--- src/rtl/btn_hold_ctrl.sv ---
// Pushbutton debouncer producing a clean level, press/release strobes and the
// hold-enable toggle for the sample-hold stage. Optional long-press strobe: BTN_LONG_PRESS_EN.
module btn_hold_ctrl #(
  parameter int STABLE_CYCLES = 1_000_000,
  parameter int LONG_CYCLES   = 100_000_000
) (
  input  logic db_clock,
  input  logic db_reset_n,
  input  logic btn_raw,
  output logic btn_level,
  output logic press_pulse,
  output logic release_pulse,
  output logic hold_en
`ifdef BTN_LONG_PRESS_EN
  ,
  output logic long_pulse
`endif
);

  localparam int CNT_W = $clog2(STABLE_CYCLES) + 1;
  localparam logic [CNT_W-1:0] CNT_LAST = CNT_W'(STABLE_CYCLES - 1);
  localparam logic [CNT_W-1:0] CNT_ONE  = CNT_W'(1);

  localparam logic [1:0] ST_IDLE    = 2'd0;
  localparam logic [1:0] ST_WAIT_HI = 2'd1;
  localparam logic [1:0] ST_PRESSED = 2'd2;
  localparam logic [1:0] ST_WAIT_LO = 2'd3;

  if (STABLE_CYCLES < 1 || STABLE_CYCLES > (1 << 20)) begin : g_bad_stable
    $error("btn_hold_ctrl: STABLE_CYCLES outside 1..2^20");
  end
  if (LONG_CYCLES < 1 || LONG_CYCLES > (1 << 27)) begin : g_bad_long
    $error("btn_hold_ctrl: LONG_CYCLES outside 1..2^27");
  end

  logic             r_s1;
  logic             r_s2;
  logic [1:0]       r_state;
  logic [CNT_W-1:0] r_cnt;
  logic             r_btn_level;
  logic             r_press;
  logic             r_release;
  logic             r_hold;

  logic [1:0]       w_state_nxt;
  logic [CNT_W-1:0] w_cnt_nxt;
  logic             w_press;
  logic             w_release;
  logic             w_level_nxt;

  // NOTE: the synchronizer flops are reset as well, so a stale pre-reset sample
  // can never reach the FSM after reset release.
  always_ff @(posedge db_clock or negedge db_reset_n) begin
    if (!db_reset_n) begin
      r_s1 <= 1'b0;
      r_s2 <= 1'b0;
    end else begin
      // NOTE: non-blocking assignments make s1 -> s2 a real two-stage shift.
      r_s1 <= btn_raw;
      r_s2 <= r_s1;
    end
  end

  always_comb begin
    // NOTE: every output of this block gets a default first, so no latch is inferred.
    w_state_nxt = r_state;
    w_cnt_nxt   = r_cnt;
    w_press     = 1'b0;
    w_release   = 1'b0;
    case (r_state)
      ST_IDLE: begin
        if (r_s2) begin
          w_state_nxt = ST_WAIT_HI;
          w_cnt_nxt   = '0;
        end
      end
      ST_WAIT_HI: begin
        if (!r_s2) begin
          w_state_nxt = ST_IDLE;
          w_cnt_nxt   = '0;
        end else if (r_cnt == CNT_LAST) begin
          w_state_nxt = ST_PRESSED;
          w_cnt_nxt   = '0;
          w_press     = 1'b1;
        end else begin
          w_cnt_nxt = r_cnt + CNT_ONE;
        end
      end
      ST_PRESSED: begin
        if (!r_s2) begin
          w_state_nxt = ST_WAIT_LO;
          w_cnt_nxt   = '0;
        end
      end
      ST_WAIT_LO: begin
        if (r_s2) begin
          w_state_nxt = ST_PRESSED;
          w_cnt_nxt   = '0;
        end else if (r_cnt == CNT_LAST) begin
          w_state_nxt = ST_IDLE;
          w_cnt_nxt   = '0;
          w_release   = 1'b1;
        end else begin
          w_cnt_nxt = r_cnt + CNT_ONE;
        end
      end
      default: begin
        w_state_nxt = ST_IDLE;
        w_cnt_nxt   = '0;
      end
    endcase
  end

  // The debounced level is high exactly while the FSM sits on the pressed side.
  assign w_level_nxt = (w_state_nxt == ST_PRESSED) || (w_state_nxt == ST_WAIT_LO);

  always_ff @(posedge db_clock or negedge db_reset_n) begin
    if (!db_reset_n) begin
      r_state     <= ST_IDLE;
      r_cnt       <= '0;
      r_btn_level <= 1'b0;
      r_press     <= 1'b0;
      r_release   <= 1'b0;
      r_hold      <= 1'b0;
    end else begin
      r_state     <= w_state_nxt;
      r_cnt       <= w_cnt_nxt;
      r_btn_level <= w_level_nxt;
      r_press     <= w_press;
      r_release   <= w_release;
      r_hold      <= r_hold ^ w_press;
    end
  end

  assign btn_level     = r_btn_level;
  assign press_pulse   = r_press;
  assign release_pulse = r_release;
  assign hold_en       = r_hold;

`ifdef BTN_LONG_PRESS_EN
  localparam int LCNT_W = $clog2(LONG_CYCLES) + 1;
  localparam logic [LCNT_W-1:0] LCNT_LAST = LCNT_W'(LONG_CYCLES - 1);
  localparam logic [LCNT_W-1:0] LCNT_SAT  = LCNT_W'(LONG_CYCLES);
  localparam logic [LCNT_W-1:0] LCNT_ONE  = LCNT_W'(1);

  logic [LCNT_W-1:0] r_lcnt;
  logic              r_long;
  logic              w_lcnt_active;

  assign w_lcnt_active = (r_state == ST_PRESSED) || (r_state == ST_WAIT_LO);

  // lcnt parks at LONG_CYCLES after firing, so the strobe fires once per press.
  always_ff @(posedge db_clock or negedge db_reset_n) begin
    if (!db_reset_n) begin
      r_lcnt <= '0;
      r_long <= 1'b0;
    end else begin
      r_long <= w_lcnt_active && (r_lcnt == LCNT_LAST);
      if (w_press || (w_state_nxt == ST_IDLE)) begin
        r_lcnt <= '0;
      end else if (w_lcnt_active && (r_lcnt != LCNT_SAT)) begin
        r_lcnt <= r_lcnt + LCNT_ONE;
      end
    end
  end

  assign long_pulse = r_long;
`endif

endmodule
--- config.mk ---
export PLATFORM = ihp-sg13g2
export DESIGN_NAME = btn_hold_ctrl
export DESIGN_NICKNAME = d
export VERILOG_FILES = /design/src/rtl/btn_hold_ctrl.sv
export SDC_FILE = /design/constraint.sdc
export NUM_CORES = 1
export LEC_CHECK = 0
export ABC_AREA = 1
export BUFFER_PORTS_ARGS = -buffer_cell sg13g2_buf_4
export CORE_MARGIN = 25
export CORE_UTILIZATION = 42
export CTS_CLUSTER_DIAMETER = 40
export DETAILED_ROUTE_END_ITERATION = 6
export PLACE_DENSITY = 0.63
export SLEW_MARGIN = 15
export SYNTH_ARGS = -nofsm -noshare
export SYNTH_HDL_FRONTEND = slang
export SYNTH_SLANG_ARGS = --single-unit
--- constraint.sdc ---
create_clock -name db_clock -period 5.1 [get_ports db_clock]
set_clock_uncertainty 0.05 [all_clocks]
set_input_delay 0.255 -clock db_clock [delete_from_list [all_inputs] [get_ports db_clock]]
set_output_delay 0.255 -clock db_clock [all_outputs]
set_load 0.005 [all_outputs]
---- Word-level counts from Yosys, hierarchy flattened ----
Cells that the tools add are included.
storage, ports and cells
  bits in registers ....................... 29
  bits of input ports ..................... 3
  output and inout port bits .............. 4
cells by class
  $add $sub $neg .......................... 1
  equal/unequal tests ..................... 8
  muxes and demuxes ....................... 18
  bitwise logic cells ..................... 1
  reductions and logical operators ........ 3
operators with widths
  operator                                                count
  2-to-1 mux 21 bit                                       5
  case mux 21 bit (4 select lines)                        1
  adder 21 x 1 -> 21 bit (second input constant)          1
  equality test 21 x 20 -> 1 bit (second input constant)  1
  2-to-1 mux 2 bit                                        6
  equality test 2 bit (second input constant)             4
  case mux 2 bit (4 select lines)                         1
  2-to-1 mux 1 bit                                        5
  != test 2 bit (second input constant)                   2
  equality test 2 x 1 -> 1 bit (second input constant)    1
  zero test 2 bit                                         1
  AND reduction 2 bit                                     1
  logical OR 1 bit                                        1
  XOR 1 bit                                               1

---- Depth between registers and ports, before layout ----
Gate-level depths: netlist of run 1.
  depth in word-level cells ............... 6
  gate-level depth with buffers ........... 12

---- Worst setup path after synthesis of run 1 ----
Ideal clock, no wire load.
  path type ............................... reg-to-reg
  start point ............................. register r_cnt[0]
  end point ............................... register r_cnt[18]
  library setup time ...................... 0.122 ns
  arrival ................................. 1.519 ns
  required time ........................... 4.928 ns
  slack ................................... 3.409 ns
  cell stages (with the launch flop) ...... 12
  cell sequence ........................... dfrbpq_1 > nand2_2 > nor3_2 > nand4_1 > nor3_2 > nand3_1 > nor3_2 > nand3_1 > nor3_2 > nor2b_1 > o21ai_1 > nand2_1
between the ends
  cells in the longest elaborated chain, start to end .. 4
  elaborated cells between the ends (all ways) .. 6
  classes of those cells .................. add/sub (1); eq/ne (1); mux (4)
RTL lines
  item                                                                      RTL line  text
  start: declaration                                                        39        logic [CNT_W-1:0] r_cnt;
  start signal: assignment                                                  127       r_cnt <= w_cnt_nxt;
  adder 21 x 1 -> 21 bit or equality test 21 x 20 -> 1 bit (tied branches)  --
  2-to-1 mux 21 bit *                                                       81, 99
  2-to-1 mux 21 bit, on equally long branches                               96, 78
  case mux 21 bit (4 select lines) *                                        70        case (r_state)
Every way passes the cells marked *; elsewhere a longest branch is shown, timed or not.
A chain may end at the register's enable or synchronous reset.

---- Final worst setup path of run 1 ----
Ends and elaborated chain as after synthesis.

==> results of run 1 <==
placed cells by master, fill, tap and decap left out:
cell type,n
a22oi_1,1
nand2_2,3
nand2b_1,2
inv_1,27
o21ai_1,22
nand2_1,30
xnor2_1,2
nor3_2,4
buf_1,7
nor4_1,1
nand3b_1,1
nand4_1,2
buf_4,11
dfrbpq_1,28
nand3_1,12
nor2_1,7
nor3_1,4
nor2_2,1
xor2_1,1
a21oi_1,8
inv_2,2
nor2b_1,1
power breakdown:
group,total [µW],switching [µW],internal [µW]
clock network,81.9,45.5,36.3
logic,11.3,8.20,3.10
registers,299,1.22,297
state kept, by name (all words and copies together) (netlist names):
| register | flops |
|---|---|
| press_pulse | 1 |
| hold_en | 1 |
| r_s1 | 1 |
| btn_level | 1 |
| release_pulse | 1 |
| r_cnt | 21 |
| r_state | 1 |
| r_s2 | 1 |
worst min path at each step:
| stage | end | cells after the start |
|---|---|---|
| 5_1_grt | r_s1 | 1 |
| 2_1_floorplan | r_s2 | 0 |
| 3_3_place_gp | r_s2 | 0 |
| 3_5_place_dp | r_s2 | 0 |
| 4_1_cts | r_s1 | 1 |
| 6_report | r_s1 | 1 |
cell type report:
type / instances / share of cell area, %
multi-input combinational: 102 / 34.6
inverter: 29 / 6.06
clock buffer: 5 / 2.72
sequential: 28 / 51.5
timing repair buffer: 13 / 5.17
critical path, delay by kind of cell, from the launching register on:
family | cells | cell delay [ps]
simple gates | 10 | 1510
compound gates | 1 | 90
flops | 1 | 220
cells by family after synthesis:
logic type	synth area share, %
and+or+nand+nor	24.2
AOI/OAI and AO/OA	11.5
buffers and inverters	6.85
DFF	55.7
xor gates and xnor gates	1.77
cell usage after synthesis (all sizes together):
master,instances
nor4,1
a22oi,1
dfrbpq,28
nand2b,2
nand3b,1
nand2,33
nor2,8
nand3,12
nor3,8
xnor2,2
buf,1
nor2b,1
o21ai,22
xor2,1
a21oi,8
inv,29
nand4,2
through the flow:
stage / power, µW / cell area (µm²)
3_3_place_gp: 314 / 2590
3_5_place_dp: 314 / 2590
6_report: 392 / 2670
5_1_grt: 403 / 2670
4_1_cts: 394 / 2670
2_1_floorplan: 308 / 2460
metal layers:
metal	GRT usage (%)	up-vias	share of wire [%]
Metal5	0	-	0
Metal4	0	0	1.3
Metal3	5.53	10	44
Metal1	-	579	-
Metal2	8.72	464	54
==> run_results.csv, run 1 <==
group,metric,value,unit
outcome,outcome,"completed",
job,drv_cap,0,
global_route,antenna_found_initial,0,
synthesis,syn-cell-area,2460,µm²
detailed_routing,first_pass_iters,4,
critical_path,end_kind,"flip-flop",
placement,post-dp-hpwl,2850,µm
worst_hold_path,min_from,"btn_raw",
floorplanning,top_level_ports,7,
clock_tree,cts_resized,0,
global_route,grtUsageTotal,3.47,%
floorplanning,die_area,16000,µm²
clock_tree,cts_tree,"built",
floorplanning,coreArea,5450,µm²
critical_path,r2r_end,"r_cnt[18]",
critical_path,critPathLaunchType,"flip-flop",
clock_tree,cts_buffers,5,
global_route,grt_max_degree,9,
placement,numPortBuffers,6,
critical_path,cp_slowest_cell,"nand4_1",
timing,maxSlewViolCount,0,
critical_path,critPathLaunch,"r_cnt[0]",
worst_hold_path,holdCritPathClass,"in2reg",
timing,relSlewSlack,89.1,%
synthesis,synth_top_area_share,55.7,%
timing,tns,0,ps
timing,finalHoldViolCount,0,
clock_tree,cts-root-buf,"buf_4",
detailed_routing,wl_metal2,2010,µm
detailed_routing,antenna_left,0,
clock_tree,postCtsHoldBufs,0,
global_route,grt_pass1_wl,6250,µm
synthesis,synth_nets,163,
cells_and_area,nets,182,
critical_path,crit_type,"reg2reg",
detailed_routing,routed_wl,3700,µm
critical_path,path_common_cell,"nor3_2",
global_route,grt_pass1_vias,1051,
detailed_routing,vias,1053,
synthesis,synth_area_leader_cell,"dfrbpq_1",
critical_path,cp.arrival,2020,ps
detailed_routing,wl_per_cell,20.9,µm
timing,hold_slack,95.8,ps
critical_path,worstPathMaxFanout,5,
placement,pre_cts_ws,3130,ps
timing,fmax,502,MHz
synthesis,synth_area_leaders,"dfrbpq_1 (56%), nand2_1 (8.8%), o21ai_1 (8.1%), inv_1 (6.0%), nand3_1 (4.4%)",
pwr,power_density,147,nW/µm²
cells_and_area,area_delta_synth_final,8.25,%
cells_and_area,fillers,320,
timing,setup_viol,0,
critical_path,r2r.worst_path.cells,11,
cells_and_area,fin_cells,177,
timing,finalWorstSetupSlack,3110,ps
critical_path,crit_chain,"nand2_2 > nor3_2 > nand4_1 > nor3_2 > nand3_1 > nor3_2 > nand3_1 > nor3_2 > nor2b_1 > o21ai_1 > nand2_1",
critical_path,worstPathRequired,5130,ps
floorplanning,die_y,127,µm
synthesis,ys_seq_area_share,55.7,%
detailed_routing,metal3_wirelength,1630,µm
timing,grt_setup_unrepaired,"no",
clock_tree,cts_setup_buffers,0,
synthesis,ys_types,21,
critical_path,crit_path_end,"r_cnt[18]",
cells_and_area,final_layout_size_suffix_gt1_share,11.9,%
detailed_routing,wl_metal4,49,µm
critical_path,reg2reg_slack,3110,ps
timing,drv_fanout,0,
detailed_routing,via_per_inst,5.95,
timing,fin_crit_sh,39.1,%
critical_path,reg2reg_from,"r_cnt[0]",
synthesis,postSynthCellCount,160,
clock_tree,clk_latency,200,ps
clock_tree,htree_levels,2,
cells_and_area,fin_util,48.9,%
timing,tightest_slew,274,ps
floorplanning,tapCellCount,0,
critical_path,cp_slowest_stage_delay,250,ps
floorplanning,start_util,45.2,%
placement,place.gp.congestion,0.461,
global_route,grt_overflow,0,
floorplanning,num_rows,19,
timing,fin_crit,1990,ps
synthesis,yosysWarnings,1,
cells_and_area,multi_input_area,922,µm²
clock_tree,cts.clk_slew.worst_paths,50,ps
pwr,ir_worst_vdd,1.05,mV
synthesis,ys_seq_elements,28,
cells_and_area,seq_area,1370,µm²
clock_tree,clkSinkCount,28,
synthesis,avgSynthCellArea,15.4,µm²
detailed_routing,drt_iter0_markers,77,
clock_tree,cts.path.max_buffers,2,
detailed_routing,drc,0,
placement,dp.cells,172,
cells_and_area,antenna_cells,0,
pwr,cellLeakagePower,0.184,µW
floorplanning,die_x,127,µm
Power figures use the tool's default switching activity.
==> run 2, diff against run 1 <==
--- a/config.mk
+++ b/config.mk
@@ -11,7 +11,7 @@
 export CORE_UTILIZATION = 42
 export CTS_CLUSTER_DIAMETER = 40
 export DETAILED_ROUTE_END_ITERATION = 6
-export PLACE_DENSITY = 0.63
+export PLACE_DENSITY = 0.66
 export SLEW_MARGIN = 15
 export SYNTH_ARGS = -nofsm -noshare
 export SYNTH_HDL_FRONTEND = slang
==> constraint.sdc (replaced) <==
create_clock -name db_clock -period 1.7 [get_ports db_clock]
set_clock_uncertainty 0.05 [all_clocks]
set_input_delay 0.085 -clock db_clock [delete_from_list [all_inputs] [get_ports db_clock]]
set_output_delay 0.085 -clock db_clock [all_outputs]
set_load 0.005 [all_outputs]
==> run_results.csv, run 2 (synthesized netlist as in run 1, its figures left out) <==
group,metric,value,unit
detailed_routing,vias,1147,
critical_path,cp_slowest_cell,"dfrbpq_2",
placement,pre_cts_ws,-19.9,ps
timing,drv_fanout,0,
clock_tree,clk_latency,200,ps
detailed_routing,wl_metal4,107,µm
timing,maxSlewViolCount,0,
detailed_routing,routed_wl,4180,µm
floorplanning,num_rows,19,
critical_path,critPathLaunchType,"flip-flop",
critical_path,crit_type,"reg2reg",
detailed_routing,wl_metal2,2360,µm
cells_and_area,top_register,"r_cnt",
pwr,power_density,417,nW/µm²
clock_tree,cts.path.max_buffers,2,
global_route,antenna_found_initial,0,
cells_and_area,layout_commonest_cell,"nand2_1",
floorplanning,die_y,127,µm
floorplanning,top_level_ports,7,
pwr,ir_worst_vdd,3.34,mV
detailed_routing,first_pass_iters,4,
timing,setup_viol,0,
critical_path,worstPathMaxFanout,4,
floorplanning,tapCellCount,0,
cells_and_area,area_delta_synth_final,14.9,%
clock_tree,cts_tree,"built",
cells_and_area,nets,198,
timing,fin_crit_sh,94.0,%
detailed_routing,antenna_left,0,
timing,grt_setup_unrepaired,"yes",
outcome,outcome,"completed",
floorplanning,die_area,16000,µm²
worst_hold_path,holdCritPathClass,"in2async",
critical_path,path_common_cell,"nor3_2",
detailed_routing,drc,0,
cells_and_area,final_layout_size_suffix_gt1_share,16.6,%
placement,place.gp.congestion,0.457,
job,drv_cap,0,
global_route,grt_overflow,0,
floorplanning,start_util,45.2,%
clock_tree,clkSinkCount,28,
timing,fin_crit,1600,ps
critical_path,end_kind,"flip-flop",
timing,fmax,626,MHz
timing,tightest_slew,214,ps
detailed_routing,via_per_inst,5.94,
critical_path,cp_slowest_stage_delay,210,ps
global_route,grtUsageTotal,3.68,%
detailed_routing,wl_per_cell,21.6,µm
placement,post-dp-hpwl,3050,µm
placement,numPortBuffers,6,
timing,tns,0,ps
floorplanning,die_x,127,µm
pwr,cellLeakagePower,0.175,µW
clock_tree,cts.clk_slew.worst_paths,50,ps
critical_path,crit_buf_inv,2,
global_route,grt_pass1_wl,6650,µm
clock_tree,htree_levels,2,
critical_path,cp.arrival,1630,ps
global_route,grt_max_degree,9,
critical_path,worstPathRequired,1730,ps
timing,finalHoldViolCount,0,
cells_and_area,final_cell_mix,"nand2_1 (28), inv_1 (27), dfrbpq_1 (25)",
cells_and_area,largest_reg_flops,21,
clock_tree,cts-root-buf,"buf_4",
floorplanning,coreArea,5450,µm²
timing,finalWorstSetupSlack,103,ps
global_route,grt_pass1_vias,1112,
critical_path,crit_chain,"inv_4 > nor3_2 > nand4_1 > nor3_2 > nand3_1 > nor3_2 > nand3_1 > nor3_2 > buf_2 > nand3b_1 > nand2_1",
clock_tree,cts_buffers,5,
timing,relSlewSlack,91.5,%
detailed_routing,drt_iter0_markers,77,
critical_path,critPathTopFamily,"simple AND/OR/NAND/NOR gates",
detailed_routing,metal3_wirelength,1710,µm
cells_and_area,antenna_cells,0,
## run 2: changes by cell type in the layout (fill, tap and decap cells not counted), sizes merged
| cell | delta |
|---|---|
| buf | +15 |
| dlygate4sd3 | +1 |
## run 2: cell type report
class                      count  area, µm²
fill                         315       2620
multi-input combinational    102        947
timing repair buffer          29        267
sequential                    28       1380
clock buffer                   5       72.6
inverter                      29        165
## run 2: report_power, final
part / total [µW] / switching (µW) / internal, µW
Clock: 242 / 133 / 109
Sequential: 897 / 3.59 / 894
Combinational: 39.2 / 26.8 / 12.3
Total: 1180 / 163 / 1010
## run 2: through the flow
stage / hold WS, ps / cell area, µm² / total power (µW) / instances / utilization, %
floorplan: 67.2 / 2460 / 923 / 160 / -
global placement: 128 / 2630 / 942 / 177 / 48.3
detailed placement: 128 / 2630 / 943 / 177 / 48.3
CTS: 22.2 / 2750 / 1180 / 187 / 50.5
global route: 16.1 / 2830 / 1210 / 193 / 51.9
finish: 26.0 / 2830 / 1180 / 193 / 51.9
## run 2: per-layer routing
metal   vias to the layer above  share of wire [%]  GRT usage (%)
Metal1                      606                  -              -
Metal2                      514                 56           9.85
Metal3                       27                 41           5.39
Metal4                        0                2.6              0
Metal5                        -                  0              0
## run 2: worst paths after layout
path	endpoint	slack, ps	startpoint	cells past startpoint
setup / recovery	r_cnt[18]	100	r_cnt[2]	11
hold / removal	r_cnt[17]	30	db_reset_n	1
min in group db_clock	r_s2	150	r_s1	0
setup reg to reg	r_cnt[18]	100	r_cnt[2]	11
max in group asynchronous	r_cnt[3]	1160	db_reset_n	3
hold reg to reg	r_s2	150	r_s1	0
## run 2: repair_timing
| item | in CTS | in global routing |
|---|---|---|
| hold endpoints to repair | 1 | 0 |
| endpoints found under the setup margin | 4 | 7 |
| hold buffers | 1 | 0 |
| pin swaps | 6 | 7 |
| setup buffers | 4 | 6 |
| resized for setup | 0 | 11 |
==> run 3, diff against run 2 <==
--- a/config.mk
+++ b/config.mk
@@ -7,7 +7,7 @@
 export LEC_CHECK = 0
 export ABC_AREA = 1
 export BUFFER_PORTS_ARGS = -buffer_cell sg13g2_buf_4
-export CORE_MARGIN = 25
+export CAP_MARGIN = 20
 export CORE_UTILIZATION = 42
 export CTS_CLUSTER_DIAMETER = 40
 export DETAILED_ROUTE_END_ITERATION = 6
==> run_results.csv, run 3 (synthesized netlist as in run 1, its figures left out) <==
group,metric,value,unit
outcome,outcome,"completed",
timing,relSlewSlack,90.2,%
timing,fin_crit_sh,99.8,%
pwr,cellLeakagePower,0.176,µW
timing,fin_crit,1700,ps
floorplanning,die_x,112,µm
critical_path,worstPathRequired,1730,ps
pwr,power_density,420,nW/µm²
floorplanning,start_util,45.2,%
detailed_routing,wl_per_cell,21.4,µm
cells_and_area,top_register,"r_cnt",
floorplanning,die_area,12400,µm²
pwr,power,1180,µW
critical_path,worstPathMaxFanout,5,
global_route,use_metal2,13.5,%
placement,dp.cells,176,
cells_and_area,nets,196,
cells_and_area,fin_util,51.6,%
job,drv_cap,0,
detailed_routing,vias,1160,
critical_path,crit_type,"reg2reg",
global_route,grt_overflow,0,
pwr,p_comb_share,3.3,%
clock_tree,cts-root-buf,"buf_4",
global_route,grt.busiest_layer,"Metal2",
floorplanning,die_y,112,µm
cells_and_area,antenna_cells,0,
timing,setup_viol,0,
critical_path,cp.arrival,1730,ps
timing,grt_setup_unrepaired,"yes",
timing,drv_fanout,0,
critical_path,r2r_end,"r_cnt[20]",
detailed_routing,first_pass_iters,4,
cells_and_area,largest_reg_flops,21,
pwr,pwr-share-seq,76.0,%
clock_tree,cts_tree,"built",
cells_and_area,layout_commonest_cell,"nand2_1",
timing,maxSlewViolCount,0,
global_route,grt_max_degree,9,
floorplanning,num_rows,19,
cells_and_area,area_delta_synth_final,14.2,%
clock_tree,htree_levels,2,
critical_path,reg2reg_slack,3,ps
floorplanning,coreArea,5450,µm²
critical_path,reg2reg_from,"r_cnt[1]",
timing,tns,0,ps
global_route,antenna_found_initial,0,
critical_path,r2r.worst_path.cells,14,
critical_path,critPathLaunchType,"flip-flop",
timing,fmax,589,MHz
timing,finalHoldViolCount,0,
detailed_routing,routed_wl,4100,µm
detailed_routing,via_per_inst,6.07,
timing,tightest_slew,245,ps
clock_tree,cts_buffers,5,
detailed_routing,antenna_left,0,
clock_tree,clkSinkCount,28,
global_route,grt_pass1_vias,1112,
cells_and_area,final_cell_mix,"nand2_1 (29), inv_1 (27), dfrbpq_1 (25)",
global_route,grt_pass1_wl,6670,µm
worst_hold_path,holdCritPathClass,"in2async",
clock_tree,cts.clk_slew.worst_paths,50,ps
detailed_routing,drt_iter0_markers,101,
pwr,ir_worst_vdd,2.85,mV
pwr,internal-power,1010,µW
critical_path,end_kind,"flip-flop",
placement,place.gp.congestion,0.448,
placement,numPortBuffers,6,
placement,post-dp-hpwl,2950,µm
pwr,power_switching_share,14.0,%
detailed_routing,drc,0,
global_route,grt_use_metal3,7.19,%
floorplanning,tapCellCount,0,
critical_path,critPathLaunch,"r_cnt[1]",
pwr,clockPowerShare,20.7,%
global_route,use_metal4,0,%
cells_and_area,fin_cells,191,
cells_and_area,final_layout_size_suffix_gt1_share,14.7,%
clock_tree,clk_latency,200,ps
floorplanning,top_level_ports,7,
clock_tree,cts.path.max_buffers,2,
global_route,grtUsageTotal,4.97,%
pwr,p_sw,166,µW
run 3: layout make-up:
class	count	area (µm²)
repair buffers	27	265
fillers	315	2630
flip-flops and latches	28	1380
inverters	29	161
clock buffers	5	72.6
multi-input cells	102	936
run 3: how the worst max path moves through the flow:
stage	slack (ps)	to
after CTS	20	r_cnt[18]
final	3	r_cnt[20]
after floorplan	9	r_cnt[18]
after detailed placement	10	r_cnt[18]
after global routing	-110	r_cnt[20]
after global placement	100	r_cnt[18]
run 3: worst max-delay path, cell delays in order (launching register included):
cell and delay [ps]:
dfrbpq_2 200, nand2_2 90, nor3_2 110, nand4_1 160, nor3_2 110, nand3_1 140, nor3_2 130, nand3_1 110
buf_1 90, nor3_2 100, buf_8 110, nand2_2 50, nand2_2 30, nand3_1 60, nand2_1 40
run 3: per-stage QoR:
step / instance area, µm² / setup slack [ps] / hold WS (ps)
5_1_grt: 2810 / -106 / 36.8
6_report: 2810 / 2.84 / 47.8
4_1_cts: 2710 / 16.8 / 48.7
3_5_place_dp: 2620 / 12.9 / 127
2_1_floorplan: 2460 / 9.23 / 67.2
3_3_place_gp: 2620 / 96.3 / 128
run 3: per-layer routing:
layer   wire length (µm)  up-vias
Metal1                 -      609
Metal2              2180      503
Metal3              1680       48
Metal4               236        0
Metal5                 0        -
run 3: repair_timing:
action | 4_1_cts | 5_1_grt
gates resized for setup | 0 | 6
hold endpoints to repair | 1 | 0
hold buffers | 1 | 0
setup endpoints to repair | 0 | 8
setup buffers | 0 | 9
run 3: power by group through the flow:
| stage | clock, µW | combinational (µW) | sequential, µW |
|---|---|---|---|
| global route | 276 | 43.9 | 895 |
| CTS | 250 | 37.0 | 896 |
| global placement | 0 | 33.8 | 908 |
| detailed placement | 0 | 35.2 | 909 |
| floorplan | 0 | 15.0 | 908 |
| finish | 244 | 39.2 | 897 |
